===== src/rtl/branch_cache_ctrl.sv =====
// Fetch-stage branch target cache: same-cycle PC lookup, learns resolved
// branch/j/jal targets from EX, free-slot-then-round-robin replacement, swept flush.
module branch_cache_ctrl #(
  parameter int ENTRIES = 8,
  parameter int ADDR_W  = 32,
  parameter int PTR_W   = 3
) (
  input  logic              Clk,
  input  logic              Rst,
  input  logic [ADDR_W-1:0] PC,
  output logic [ADDR_W-1:0] oCacheAddress,
  output logic              ocCache,
  input  logic              UpdValid,
  output logic              UpdReady,
  input  logic [ADDR_W-1:0] UpdPC,
  input  logic [ADDR_W-1:0] UpdTarget,
  input  logic              UpdIsJr,
  input  logic              Flush,
  output logic              Busy,
  output logic [PTR_W:0]    Count
);

  typedef enum logic {IDLE, FLUSH} state_t;

  localparam logic [PTR_W-1:0] LAST_IDX = PTR_W'(ENTRIES - 1);
  localparam logic [PTR_W-1:0] PTR_ONE  = PTR_W'(1);
  localparam logic [PTR_W:0]   CNT_ONE  = (PTR_W + 1)'(1);

  state_t              state;
  logic [ENTRIES-1:0]  valid;
  logic [ADDR_W-1:0]   tag    [ENTRIES];
  logic [ADDR_W-1:0]   target [ENTRIES];
  logic [PTR_W-1:0]    ptr;
  logic [PTR_W-1:0]    idx;

  logic                lookHit;
  logic [ADDR_W-1:0]   lookAddr;
  logic                updHit;
  logic [PTR_W-1:0]    updIdx;
  logic                freeFound;
  logic [PTR_W-1:0]    freeIdx;
  logic                wrEn;
  logic [PTR_W-1:0]    wrIdx;

  // Descending scans so the lowest matching / free index wins.
  always_comb begin
    lookHit   = 1'b0;
    lookAddr  = '0;
    updHit    = 1'b0;
    updIdx    = '0;
    freeFound = 1'b0;
    freeIdx   = '0;
    for (int i = ENTRIES - 1; i >= 0; i--) begin
      if (valid[i] && tag[i] == PC) begin
        lookHit  = 1'b1;
        lookAddr = target[i];
      end
      if (valid[i] && tag[i] == UpdPC) begin
        updHit = 1'b1;
        updIdx = PTR_W'(i);
      end
      if (!valid[i]) begin
        freeFound = 1'b1;
        freeIdx   = PTR_W'(i);
      end
    end
  end

  assign ocCache       = Rst && (state == IDLE) && lookHit;
  assign oCacheAddress = ocCache ? lookAddr : '0;
  assign UpdReady      = Rst && (state == IDLE) && !Flush;
  assign Busy          = Rst && (state == FLUSH);

  // jr reports are consumed without touching the table.
  assign wrEn  = UpdValid && UpdReady && !UpdIsJr;
  assign wrIdx = updHit ? updIdx : (freeFound ? freeIdx : ptr);

  always_ff @(posedge Clk) begin
    if (wrEn) begin
      tag[wrIdx]    <= UpdPC;
      target[wrIdx] <= UpdTarget;
    end
  end

  always_ff @(posedge Clk) begin
    if (!Rst) begin
      state <= IDLE;
      valid <= '0;
      ptr   <= '0;
      idx   <= '0;
      Count <= '0;
    end else begin
      case (state)
        IDLE: begin
          if (Flush) begin
            state <= FLUSH;
            idx   <= '0;
          end else if (wrEn && !updHit) begin
            valid[wrIdx] <= 1'b1;
            if (freeFound) Count <= Count + CNT_ONE;
            else           ptr   <= ptr + PTR_ONE;
          end
        end
        FLUSH: begin
          valid[idx] <= 1'b0;
          if (valid[idx]) Count <= Count - CNT_ONE;
          idx <= idx + PTR_ONE;
          if (idx == LAST_IDX) begin
            state <= IDLE;
            ptr   <= '0;
          end
        end
        default: state <= IDLE;
      endcase
    end
  end

endmodule


===== config.mk =====
export PLATFORM = ihp-sg13g2
export DESIGN_NAME = branch_cache_ctrl
export DESIGN_NICKNAME = d
export VERILOG_FILES = /design/src/rtl/branch_cache_ctrl.sv
export SDC_FILE = /design/constraint.sdc
export NUM_CORES = 1
export LEC_CHECK = 0
export BUFFER_PORTS_ARGS = -buffer_cell sg13g2_buf_2
export CAP_MARGIN = 10
export CORE_ASPECT_RATIO = 1.25
export CORE_MARGIN = 22
export CORE_UTILIZATION = 30
export DETAILED_ROUTE_END_ITERATION = 10
export PLACE_DENSITY = 0.51
export SETUP_SLACK_MARGIN = 0.1
export SLEW_MARGIN = 10
export SYNTH_ARGS = -nofsm -noshare
export SYNTH_HDL_FRONTEND = slang
export SYNTH_SLANG_ARGS = --single-unit

===== constraint.sdc =====
create_clock -name Clk -period 2 [get_ports Clk]
set_input_delay 0 -clock Clk [delete_from_list [all_inputs] [get_ports Clk]]
set_output_delay 0 -clock Clk [all_outputs]
set_load 0.005 [all_outputs]

# [After elaboration in Yosys (flattened, before gate mapping)]
# Memory sizes are Yosys's and may differ from the RTL's.
# Index checks and enable logic that the tools add are counted.
[classes] add_sub_neg=4 n_mul=0 div_mod_pow=0 magnitude_cmp=4 eq_ne=24 shifts=0 n_mux=77 bitwise=4 n_reduce_logical=31
[op_table] operator="32-bit equality test" n=16
[op_table] operator="32-bit 2-to-1 mux" n=9
[op_table] operator="3-bit 2-to-1 mux" n=23
[op_table] operator="1-bit 2-to-1 mux" n=31
[op_table] operator="1-bit logical AND" n=25
[op_table] operator="4-bit 2-to-1 mux" n=4
[op_table] operator="8-bit 2-to-1 mux" n=2
[op_table] operator="8-bit one-hot mux with 2 select lines" n=1
[op_table] operator="3-bit one-hot mux with 2 select lines" n=2
[op_table] operator="8-bit AND" n=1
[op_table] operator="3-bit by 4-bit less-than comparator with 1-bit output (second input constant)" n=2
[op_table] operator="2-bit != test (second input constant)" n=4
[op_table] operator="8-bit inverter" n=1
[op_table] operator="8-bit bitwise OR" n=1
[op_table] operator="4-bit one-hot mux with 2 select lines" n=1
[op_table] operator="4-bit AND reduction" n=2
[op_table] operator="3-bit by 1-bit adder with 3-bit output (second input constant)" n=2
[op_table] operator="1-bit demux with 3-bit select" n=2
[op_table] operator="3-bit by 1-bit greater-or-equal comparator with 1-bit output (second input constant)" n=2
[op_table] operator="2-bit by 1-bit != test with 1-bit output (second input constant)" n=3
[op_table] operator="4-bit by 1-bit adder with 4-bit output (second input constant)" n=1
[op_table] operator="4-bit by 1-bit subtractor with 4-bit output (second input constant)" n=1
[op_table] operator="1-bit binary-select mux with 3-bit select" n=1
[op_table] operator="3-bit equality test (second input constant)" n=1
[op_table] operator="4 further kinds" n=6
[word_totals] register_bits=19 latch_bits=0 mem_bits_rw=512 romBits=0 in_bits=101 out_inout_bits=39 elab_cells=151 mem_count=2
[memory_table] memory="tag" depth=8 word_bits=32 read_ports=8 rd_ports_with_merged_regs=0 wr=1 line="31" text="logic [ADDR_W-1:0] tag [ENTRIES];"
[memory_table] memory="target" depth=8 word_bits=32 read_ports=8 rd_ports_with_merged_regs=0 wr=1 line="32" text="logic [ADDR_W-1:0] target [ENTRIES];"

# [Depth between registers and ports, before layout]
# Gate-level depths: netlist (run 1).
[logic_depth] ltp_word=19 mapped_depth=15 mapped_depth_nobuf=9

# [Worst setup path after synthesis (run 1)]
# OpenSTA, ideal clock, no wires.
[synth_timing] path_type="register to register" from="memory tag[2][18]" to="memory target[2][0]" setup_ns=0.122 arrival_time_ns=1.833 required_ns=1.878 path_slack_ns=0.044 stages_incl_launch_ff=15 n_path_buf=5 period_less_slack_ns=1.956 cell_sequence="dfrbpq_1 > xor2_1 > nor4_1 > nand4_1 > or4_1 > buf_4 > and2_1 > buf_4 > a21o_1 > a21o_1 > buf_4 > nor4_2 > buf_8 > buf_16 > mux2_1"
[synth_rtl] item="start: declaration" line="31"
[synth_rtl] item="end: declaration" line="32"

# [Worst setup path in the final report (run 1)]
[layout_timing] from="input port UpdPC[6]" to="memory tag[0][1]"
[layout_between] elab_chain_len=11 word_cells_on_any_way=33 classes_between="8 x eq/ne; 17 x mux; 8 x reduce/logical"
[layout_lines] item="start: declaration" line="15" text="input logic [ADDR_W-1:0] UpdPC,"
[layout_lines] item="32-bit equality test" line="58" text="if (valid[i] && tag[i] == UpdPC) begin"
[layout_lines] item="1-bit logical AND" line="58"
[layout_lines] item="3-bit 2-to-1 mux / 1-bit 2-to-1 mux (equally long branches) (8 in series)" line="58"
[layout_lines] item="3-bit 2-to-1 mux *" line="76" text="assign wrIdx = updHit ? updIdx : (freeFound ? freeIdx : ptr);"
# Mark *: on every way between the ends. The rest lies on a longest branch, timed or not.

==> results of run 1 <==
[per-layer routing]
metal   share of wire, %  global-route usage [%]  up-vias  wire (µm)
Metal3                42                    13.2      399      63600
Metal1                 -                       -    12000          -
Metal2                55                    21.8    10700      83500
Metal4               3.0                   0.475       11       4540
Metal5             0.064                       0        -         97
[per-stage QoR]
stage / setup TNS (ps) / total power [W]
floorplan: 0 / 0.0162
global placement: -278420 / 0.0171
detailed placement: -260430 / 0.0171
CTS: -224700 / 0.0278
global route: -301400 / 0.0284
finish: -259340 / 0.0278
[synthesized netlist by cell type]
master	number	share of area, %
buf_4	19	0.50
o21ai_1	54	0.88
nor2b_1	9	0.15
a21oi_1	74	1.2
a22oi_1	3	0.059
buf_2	43	0.70
buf_16	39	3.2
nand3_1	27	0.44
dfrbpq_1	531	47
tiehi	1	0.013
nor2_1	208	2.7
nand2b_1	16	0.26
inv_1	26	0.26
or3_1	5	0.11
and3_1	3	0.069
a21o_1	98	2.2
nor3_1	17	0.28
or2_1	4	0.066
mux2_1	514	17
xnor2_1	307	8.0
nor4_1	90	1.8
a21oi_2	1	0.026
buf_8	65	2.8
or4_1	6	0.16
buf_1	106	1.4
mux4_1	2	0.14
nand2_1	88	1.2
a221oi_1	7	0.18
and2_1	4	0.066
nor4_2	4	0.16
and4_1	4	0.10
xor2_1	194	5.1
nand2_2	1	0.020
nand4_1	96	1.9
nor3_2	1	0.029
nand3b_1	3	0.069
[area by class of cell]
cell class,instances,area (µm²),share of cell area (%)
clock buffer,97,4400,5.82
clock inverter,2,16.3,0.0216
inverter,26,154,0.204
multi-input combinational,1840,25000,33.1
sequential,531,26000,34.4
tie,531,3850,5.09
timing repair buffer,1129,16200,21.4
[worst max-delay path, cell delays in order]
cell           delay (ps)
buf_2                  90
dlygate4sd3_1         510
buf_16                130
buf_16                 80
xor2_1                140
nor4_1                190
nand3_1               170
nor4_1                190
a21o_1                160
or4_1                 110
nand3_1               120
buf_8                 120
buf_8                  70
buf_8                  70
nand3b_1              150
buf_8                 140
buf_16                 90
buf_16                 80
buf_8                  70
mux2_1                120
[flip-flops by register name (all words and copies together) (netlist names)]
name / count
Count: 4
valid: 8
state: 1
tag: 256
target: 256
ptr: 3
idx: 3
[how the worst min path moves through the flow]
| stage | startpoint | to | slack (ps) | depth (start not counted) |
|---|---|---|---|---|
| 4_1_cts | UpdPC[21] | tag[1][21] | 1 | 3 |
| 2_1_floorplan | Flush | UpdReady | 30 | 1 |
| 3_5_place_dp | Flush | UpdReady | 210 | 3 |
| 6_report | UpdPC[21] | tag[1][21] | 60 | 3 |
| 5_1_grt | UpdPC[8] | tag[2][8] | 2 | 4 |
| 3_3_place_gp | Flush | UpdReady | 210 | 3 |
[cell families (layout without fill, tap and decap cells)]
family / count (synthesis) / in the layout / share of synthesized area (%)
and+or+nand+nor: 586 / 586 / 9.51
other: 1 / 531 / 0.0131
DFF: 531 / 531 / 47.0
buffers and inverters: 298 / 1254 / 8.81
muxes: 516 / 516 / 17.0
xor gates and xnor gates: 501 / 501 / 13.1
AOI/OAI and AO/OA: 237 / 237 / 4.61
[repair_timing]
action	4_1_cts	5_1_grt
gates resized for setup	287	101
setup buffers	49	20
hold endpoints to repair	338	4
pin swaps	47	39
setup endpoints to repair	560	560
hold buffers	71	2
[where the power goes]
part	switching [W]	internal [W]
combinational	0.00109	0.000954
sequential	0.000159	0.0149
clock	0.00361	0.00704
==> metrics.txt, run 1 <==
status finished with violations; violated checks max-fanout violations, negative setup slack; vias in the first global route 24.5k; gpl congestion ~0.51; Die Ht 524 µm; Reg2Reg Setup Slack -550 ps; hold slack ~63 ps; synth unique cells 36; global-route wire length before repair 211 mm; HPWL reported at the end of detailed placement 120 mm; clk root buf buf_16; worst rel slew slack 87.4%; Via density between 5 and 6; commonest non-fill, non-tap cell in the layout tiehi; via count 23.2k; DIE WIDTH 428 µm; final clock skew ~28 ps; antenna-violating nets left 0; synthesized area 55400 µm²; final instance area 75600 µm²; CTS tree done; pre-CTS WS -610 ps; clock buffer depth 3; Avg Synthesized Cell Area a little over 20 µm²; Final Hold Fails 0; clock latency on the worst-skew pair 360 ps; reg2reg start tag[2][23]; IO buf count 139; Num CTS Buffers 84; setup ws final -572 ps; Post-layout nets approximately 4.2k; wire per inst roughly 37 µm; total gr overflow 0; Ports 140; MaxCap Viol Count 0; leakage 7300 nW; worst-margin pin slew 315 ps; total clock sinks 531; initial DRC count 1221; Worst Path Required 2240 ps; antenna fix cells 0; post-synthesis sequential area ratio 47.0%; Clock transition at path regs 30 ps; area grow syn2layout 36.6%; die footprint 225000 µm²; initial core utilization 30.3%; Final Routed Wirelength 152 mm; CORE AREA approximately 180000 µm²; Yosys warning count 1; GR Util All Layers 8.66%; Register-to-Register Path Depth 19; Layout Cells excl Fill 4156; placed cell count 3916; largest net degree at the start of global routing 17; setup violators final 560; max-fanout violation count 1; most frequent cells in the layout tiehi, dfrbpq_1, mux2_1; DRC viols 0; Max FO, Critical Path 8; share of cells above drive strength 1 19.3%; worst reg2reg endpoint tag[0][1]; num rows about 130; Fmax 389 MHz; share of the cycle needed by the critical path after routing 129%; pins over their slew limit 0; crit end category flop; Tmin final 2570 ps; Synth Register Bits 531; Tap Cells 0; drt first pass iters 7; final core utilization 41.4%; pwr/cell area 367 nW/µm²; RSZ-0062 raised after global routing true; Worst VDD drop 17.7 mV; Synth Instances 2670; Crit Path Class input port to flop; Worst setup endpoint tag[0][1]; Area after DPL 65200 µm²; H-tree levels 4; WP data arrival 2820 ps; CP startpoint kind input port; Worst Hold Class input port to flop; initial antenna violation count 0; fillcell total 11.0k; Worst Setup SP UpdPC[6]
Power figures use the tool's default switching activity.
==> inputs of run 2 (changes only) <==
Settings changed: GPL_TIMING_DRIVEN set to 0.
==> metrics.txt, run 2 (same netlist as run 1, synthesis figures left out) <==
status finished with violations; violated checks max-fanout violations, negative setup slack; global-route wire length before repair 227 mm; Max FO, Critical Path 6; Comb power frac 6.2%; RSZ-0062 raised after global routing true; CORE AREA 183000 µm²; commonest non-fill, non-tap cell in the layout tiehi; IO buf count 42; Worst VDD drop 15.5 mV; final instance area 75300 µm²; initial core utilization a little under a third; clk root buf buf_16; Clk pwr share 38.9%; via count about 23k; pwr/cell area 367 nW/µm²; Die Ht 524 µm; DRC viols 0; drt first pass iters 4; Ports 140; Num CTS Buffers 84; most frequent cells in the layout tiehi, mux2_1, dfrbpq_1; fillcell total 10.7k; vias in the first global route between 20k and 25k; initial DRC count 1681; setup ws final -796 ps; Worst setup endpoint valid[6]; largest net degree at the start of global routing 17; reg2reg start tag[5][28]; Via density 6.15; wire per inst ~45 µm; area grow syn2layout 36.0%; Metal3 routed WL 71.7 mm; Tap Cells 0; antenna-violating nets left 0; biggest regs tag x256, target x256, valid x8; Clock transition at path regs 30 ps; Tmin final between 2000 and 3000 ps; Crit Path Class flop to flop; placed cell count 3393; CTS tree done; Sequential Power Share 54.9%; Layout Cells excl Fill between 3k and 4k; Register-to-Register Path Depth 23; MaxCap Viol Count 0; Reg2Reg Setup Slack -800 ps; worst-margin pin slew 508 ps; HPWL reported at the end of detailed placement 129 mm; gpl congestion ~0.5; GR Util All Layers under 10%; share of cells above drive strength 1 19.6%; Worst Hold Class input port to flop; crit end category flop; WP data arrival about 3000 ps; total clock sinks 531; CP startpoint kind flop; initial antenna violation count 0; Area after DPL a little over 60000 µm²; H-tree levels 4; max-fanout violation count 1; Final Routed Wirelength 170 mm; hold slack 194 ps; worst rel slew slack 79.8%; Top Metal Used Metal5; die footprint approximately 220000 µm²; Net Switching roughly 0.0048 W; Worst Setup SP tag[5][28]; Final Hold Fails 0; Metal4 wire len 9.66 mm; pins over their slew limit 0; num rows 126; total gr overflow 0; Hold Crit Start UpdPC[18]; setup violators final 560; Post-layout nets 3827; DIE WIDTH about 430 µm; worst reg2reg endpoint valid[6]; share of the cycle needed by the critical path after routing 140%; final clock skew 12.9 ps; Sw Ratio between 10% and 20%; DRT Metal2 WL 88.2 mm; Worst Path Required 2200 ps; internal power 0.0228 W; clock buffer depth 3; leakage 7400 nW; clock latency on the worst-skew pair 350 ps; Fmax 358 MHz; antenna fix cells 0
-- run 2: power groups by stage --
stage                     Clock [W]  Sequential [W]  Combinational, W
after floorplan                   0          0.0152           0.00108
after CTS                    0.0108          0.0152           0.00169
after global routing         0.0112          0.0152           0.00185
after detailed placement          0          0.0153           0.00157
after global placement            0          0.0153           0.00153
final                        0.0108          0.0152           0.00172
-- run 2: worst max-delay path, stage by stage (launching register included) --
cell,delay (ps)
dfrbpq_2,190
xnor2_1,130
nand4_1,470
nor4_2,280
nand4_1,150
buf_4,140
buf_8,80
nand2_2,40
buf_1,100
buf_1,70
buf_1,60
buf_1,60
buf_1,70
buf_1,70
buf_1,60
buf_1,60
buf_1,70
nor4_2,40
buf_2,90
buf_4,80
buf_8,80
o21ai_1,80
or3_1,100
a221oi_1,70
-- run 2: worst min path at each step --
stage	endpoint	slack [ps]	cells past startpoint
2_1_floorplan	UpdReady	30	1
3_3_place_gp	idx[2]	210	2
3_5_place_dp	idx[2]	200	2
4_1_cts	tag[5][18]	110	4
5_1_grt	tag[5][18]	110	4
6_report	tag[5][18]	190	4
-- run 2: metrics by stage --
step | TNS (ps) | util, % | worst slack, ps | power, W
after floorplan | 0 | - | 62.9 | 0.0162
after global placement | -567530 | 32.6 | -1130 | 0.0168
after detailed placement | -1006910 | 33.2 | -2270 | 0.0168
after CTS | -363810 | 40.3 | -769 | 0.0276
after global routing | -462150 | 41.2 | -909 | 0.0282
final | -385560 | 41.2 | -796 | 0.0276
-- run 2: layout make-up --
cell class / instances / area [µm²] / share of cell area [%]
sequential: 531 / 26100 / 34.6
buffer: 272 / 5840 / 7.75
timing repair buffer: 440 / 9780 / 13.0
tie: 531 / 3850 / 5.12
inverter: 26 / 154 / 0.205
multi-input combinational: 1840 / 25200 / 33.4
clock buffer: 98 / 4450 / 5.90
-- run 2: routing by layer --
layer	global-route usage, %	vias to the layer above
Metal1	-	11200
Metal2	24.2	11100
Metal4	0.685	6
Metal3	14.6	732
Metal5	0	-
-- run 2: timing repair --
action,in CTS,in global routing
hold endpoints to repair,311,0
setup endpoints to repair,560,560
pin swaps,89,67
setup buffers,137,48
hold buffers,62,0
gates resized for setup,682,133
==> inputs of run 3 (changes only) <==
Settings changed: SETUP_SLACK_MARGIN 0.1 to not set.
==> metrics.txt, run 3 (same netlist as run 1, synthesis figures left out) <==
status finished with violations; violated checks max-fanout violations, negative setup slack; Area after DPL 60700 µm²; Die Ht ~520 µm; Tap Cells 0; share of cells above drive strength 1 18.9%; Via density 6.19; HPWL reported at the end of detailed placement around 130 mm; GR Util All Layers 9.54%; hold slack 193 ps; most used cell along the critical path buf_16; Ports 140; IO buf count 42; num rows about 130; multi-input logic area 25200 µm²; final clock skew around 17 ps; FF/Latch Area 26100 µm²; share of the cycle needed by the critical path after routing 136%; setup ws final -728 ps; antenna-violating nets left 0; initial DRC count 1824; slowest CP cell nand4_1; DIE WIDTH around 430 µm; worst reg2reg endpoint tag[1][10]; area grow syn2layout 34.3%; clock buffer depth 3; pwr/cell area 372 nW/µm²; cells along the critical path xnor2_1 > nand4_1 > nor4_2 > nand4_1 > buf_4 > buf_8 > o21ai_1 > nand4_1 > nand3_1 > buf_4 > buf_16 > buf_16 > nand3_1 > buf_8 > buf_16 > buf_16 > buf_16 > buf_16 > buf_16 > mux2_1; CORE AREA 183000 µm²; drt first pass iters 5; global-route wire length before repair 225 mm; Worst Setup SP tag[5][28]; Crit Path Class flop to flop; Worst Path Required 2240 ps; commonest non-fill, non-tap cell in the layout tiehi; via count 22.9k; initial core utilization 30.3%; WP data arrival 2960 ps; Worst VDD drop 7.96 mV; gpl congestion 0.511; Final Hold Fails 0; biggest regs tag x256, target x256, valid x8; total gr overflow 0; H-tree levels 4; MaxCap Viol Count 0; crit end category flop; Critical path buffers and inverters 11; most frequent cells in the layout tiehi, mux2_1, dfrbpq_1; fillcell total 10.8k; reg2reg start tag[5][28]; Worst Hold Class input port to flop; RSZ-0062 raised after global routing true; worst-margin pin slew around 470 ps; Worst setup endpoint tag[1][10]; DRC viols 0; Post-layout nets 3786; pins over their slew limit 0; Max FO, Critical Path 8; clock latency on the worst-skew pair approximately 360 ps; final instance area 74400 µm²; Clock transition at path regs 30 ps; die footprint ~220000 µm²; CTS tree done; CP startpoint kind flop; leakage 7450 nW; total clock sinks 531; clk root buf buf_16; Largest stage delay, worst path 430 ps; Fmax 367 MHz; antenna fix cells 0; largest net degree at the start of global routing 17; initial antenna violation count 1; Reg2Reg Setup Slack -730 ps; Tmin final around 2700 ps; CP top delay family simple AND/OR/NAND/NOR gates; worst rel slew slack roughly four fifths; setup violators final 559; Register-to-Register Path Depth 20; Levels on crit path 20; Num CTS Buffers 84; Final Routed Wirelength 168 mm; max-fanout violation count 1; vias in the first global route 23.2k; wire per inst 45.3 µm
run 3: final cells by class:
class | instances | area share (%)
clock buffers | 98 | 5.97
repair buffers | 415 | 13.0
tie cells | 531 | 5.18
multi-input cells | 1840 | 33.8
flip-flops and latches | 531 | 35.0
plain buffers | 256 | 6.79
inverters | 26 | 0.207
run 3: worst min path at each step:
stage | start | to | slack [ps] | cells past startpoint
floorplan | Flush | UpdReady | 30 | 1
global placement | Flush | idx[2] | 210 | 2
detailed placement | Flush | idx[2] | 210 | 2
CTS | UpdPC[5] | tag[1][5] | 110 | 4
global route | UpdPC[5] | tag[1][5] | 120 | 4
finish | UpdPC[20] | tag[5][20] | 190 | 4
run 3: repair_timing:
item / 4_1_cts / 5_1_grt
setup endpoints to repair: 560 / 560
pin swaps: 91 / 87
hold buffers: 61 / 0
setup buffers: 130 / 54
gates resized for setup: 632 / 158
endpoints found under the hold margin: 310 / 0
run 3: routing by layer:
layer,up-vias,part of all wire (%),wire [µm],GRT usage [%]
Metal1,11100,-,-,-
Metal2,10900,52,86300,23.6
Metal3,827,42,70000,14.4
Metal4,18,6.7,11200,1.24
Metal5,-,0.075,125,0
run 3: worst register-to-register path, stage delays in order (launching register included):
cell and delay (ps):
dfrbpq_2 190, xnor2_1 130, nand4_1 430, nor4_2 250
nand4_1 140, buf_4 140, buf_8 80, o21ai_1 40
nand4_1 120, nand3_1 80, buf_4 120, buf_16 80
buf_16 70, nand3_1 120, buf_8 120, buf_16 90
buf_16 80, buf_16 70, buf_16 70, buf_16 80
mux2_1 140
run 3: through the flow:
| step | setup WS, ps | power [W] | cells | util [%] | TNS, ps |
|---|---|---|---|---|---|
| after floorplan | 44.4 | 0.0162 | 3200 | - | 0 |
| after global placement | -1030 | 0.0168 | 3242 | 32.6 | -504750 |
| after detailed placement | -2190 | 0.0168 | 3393 | 33.2 | -943940 |
| after CTS | -767 | 0.0277 | 3677 | 40.1 | -330090 |
| after global routing | -899 | 0.0283 | 3697 | 40.7 | -416670 |
| final | -728 | 0.0277 | 3697 | 40.7 | -331630 |
run 3: power breakdown:
group	internal (W)	switching [W]
logic	0.000787	0.000952
registers	0.0149	0.000245
clock network	0.00711	0.00368
total	0.0228	0.00488
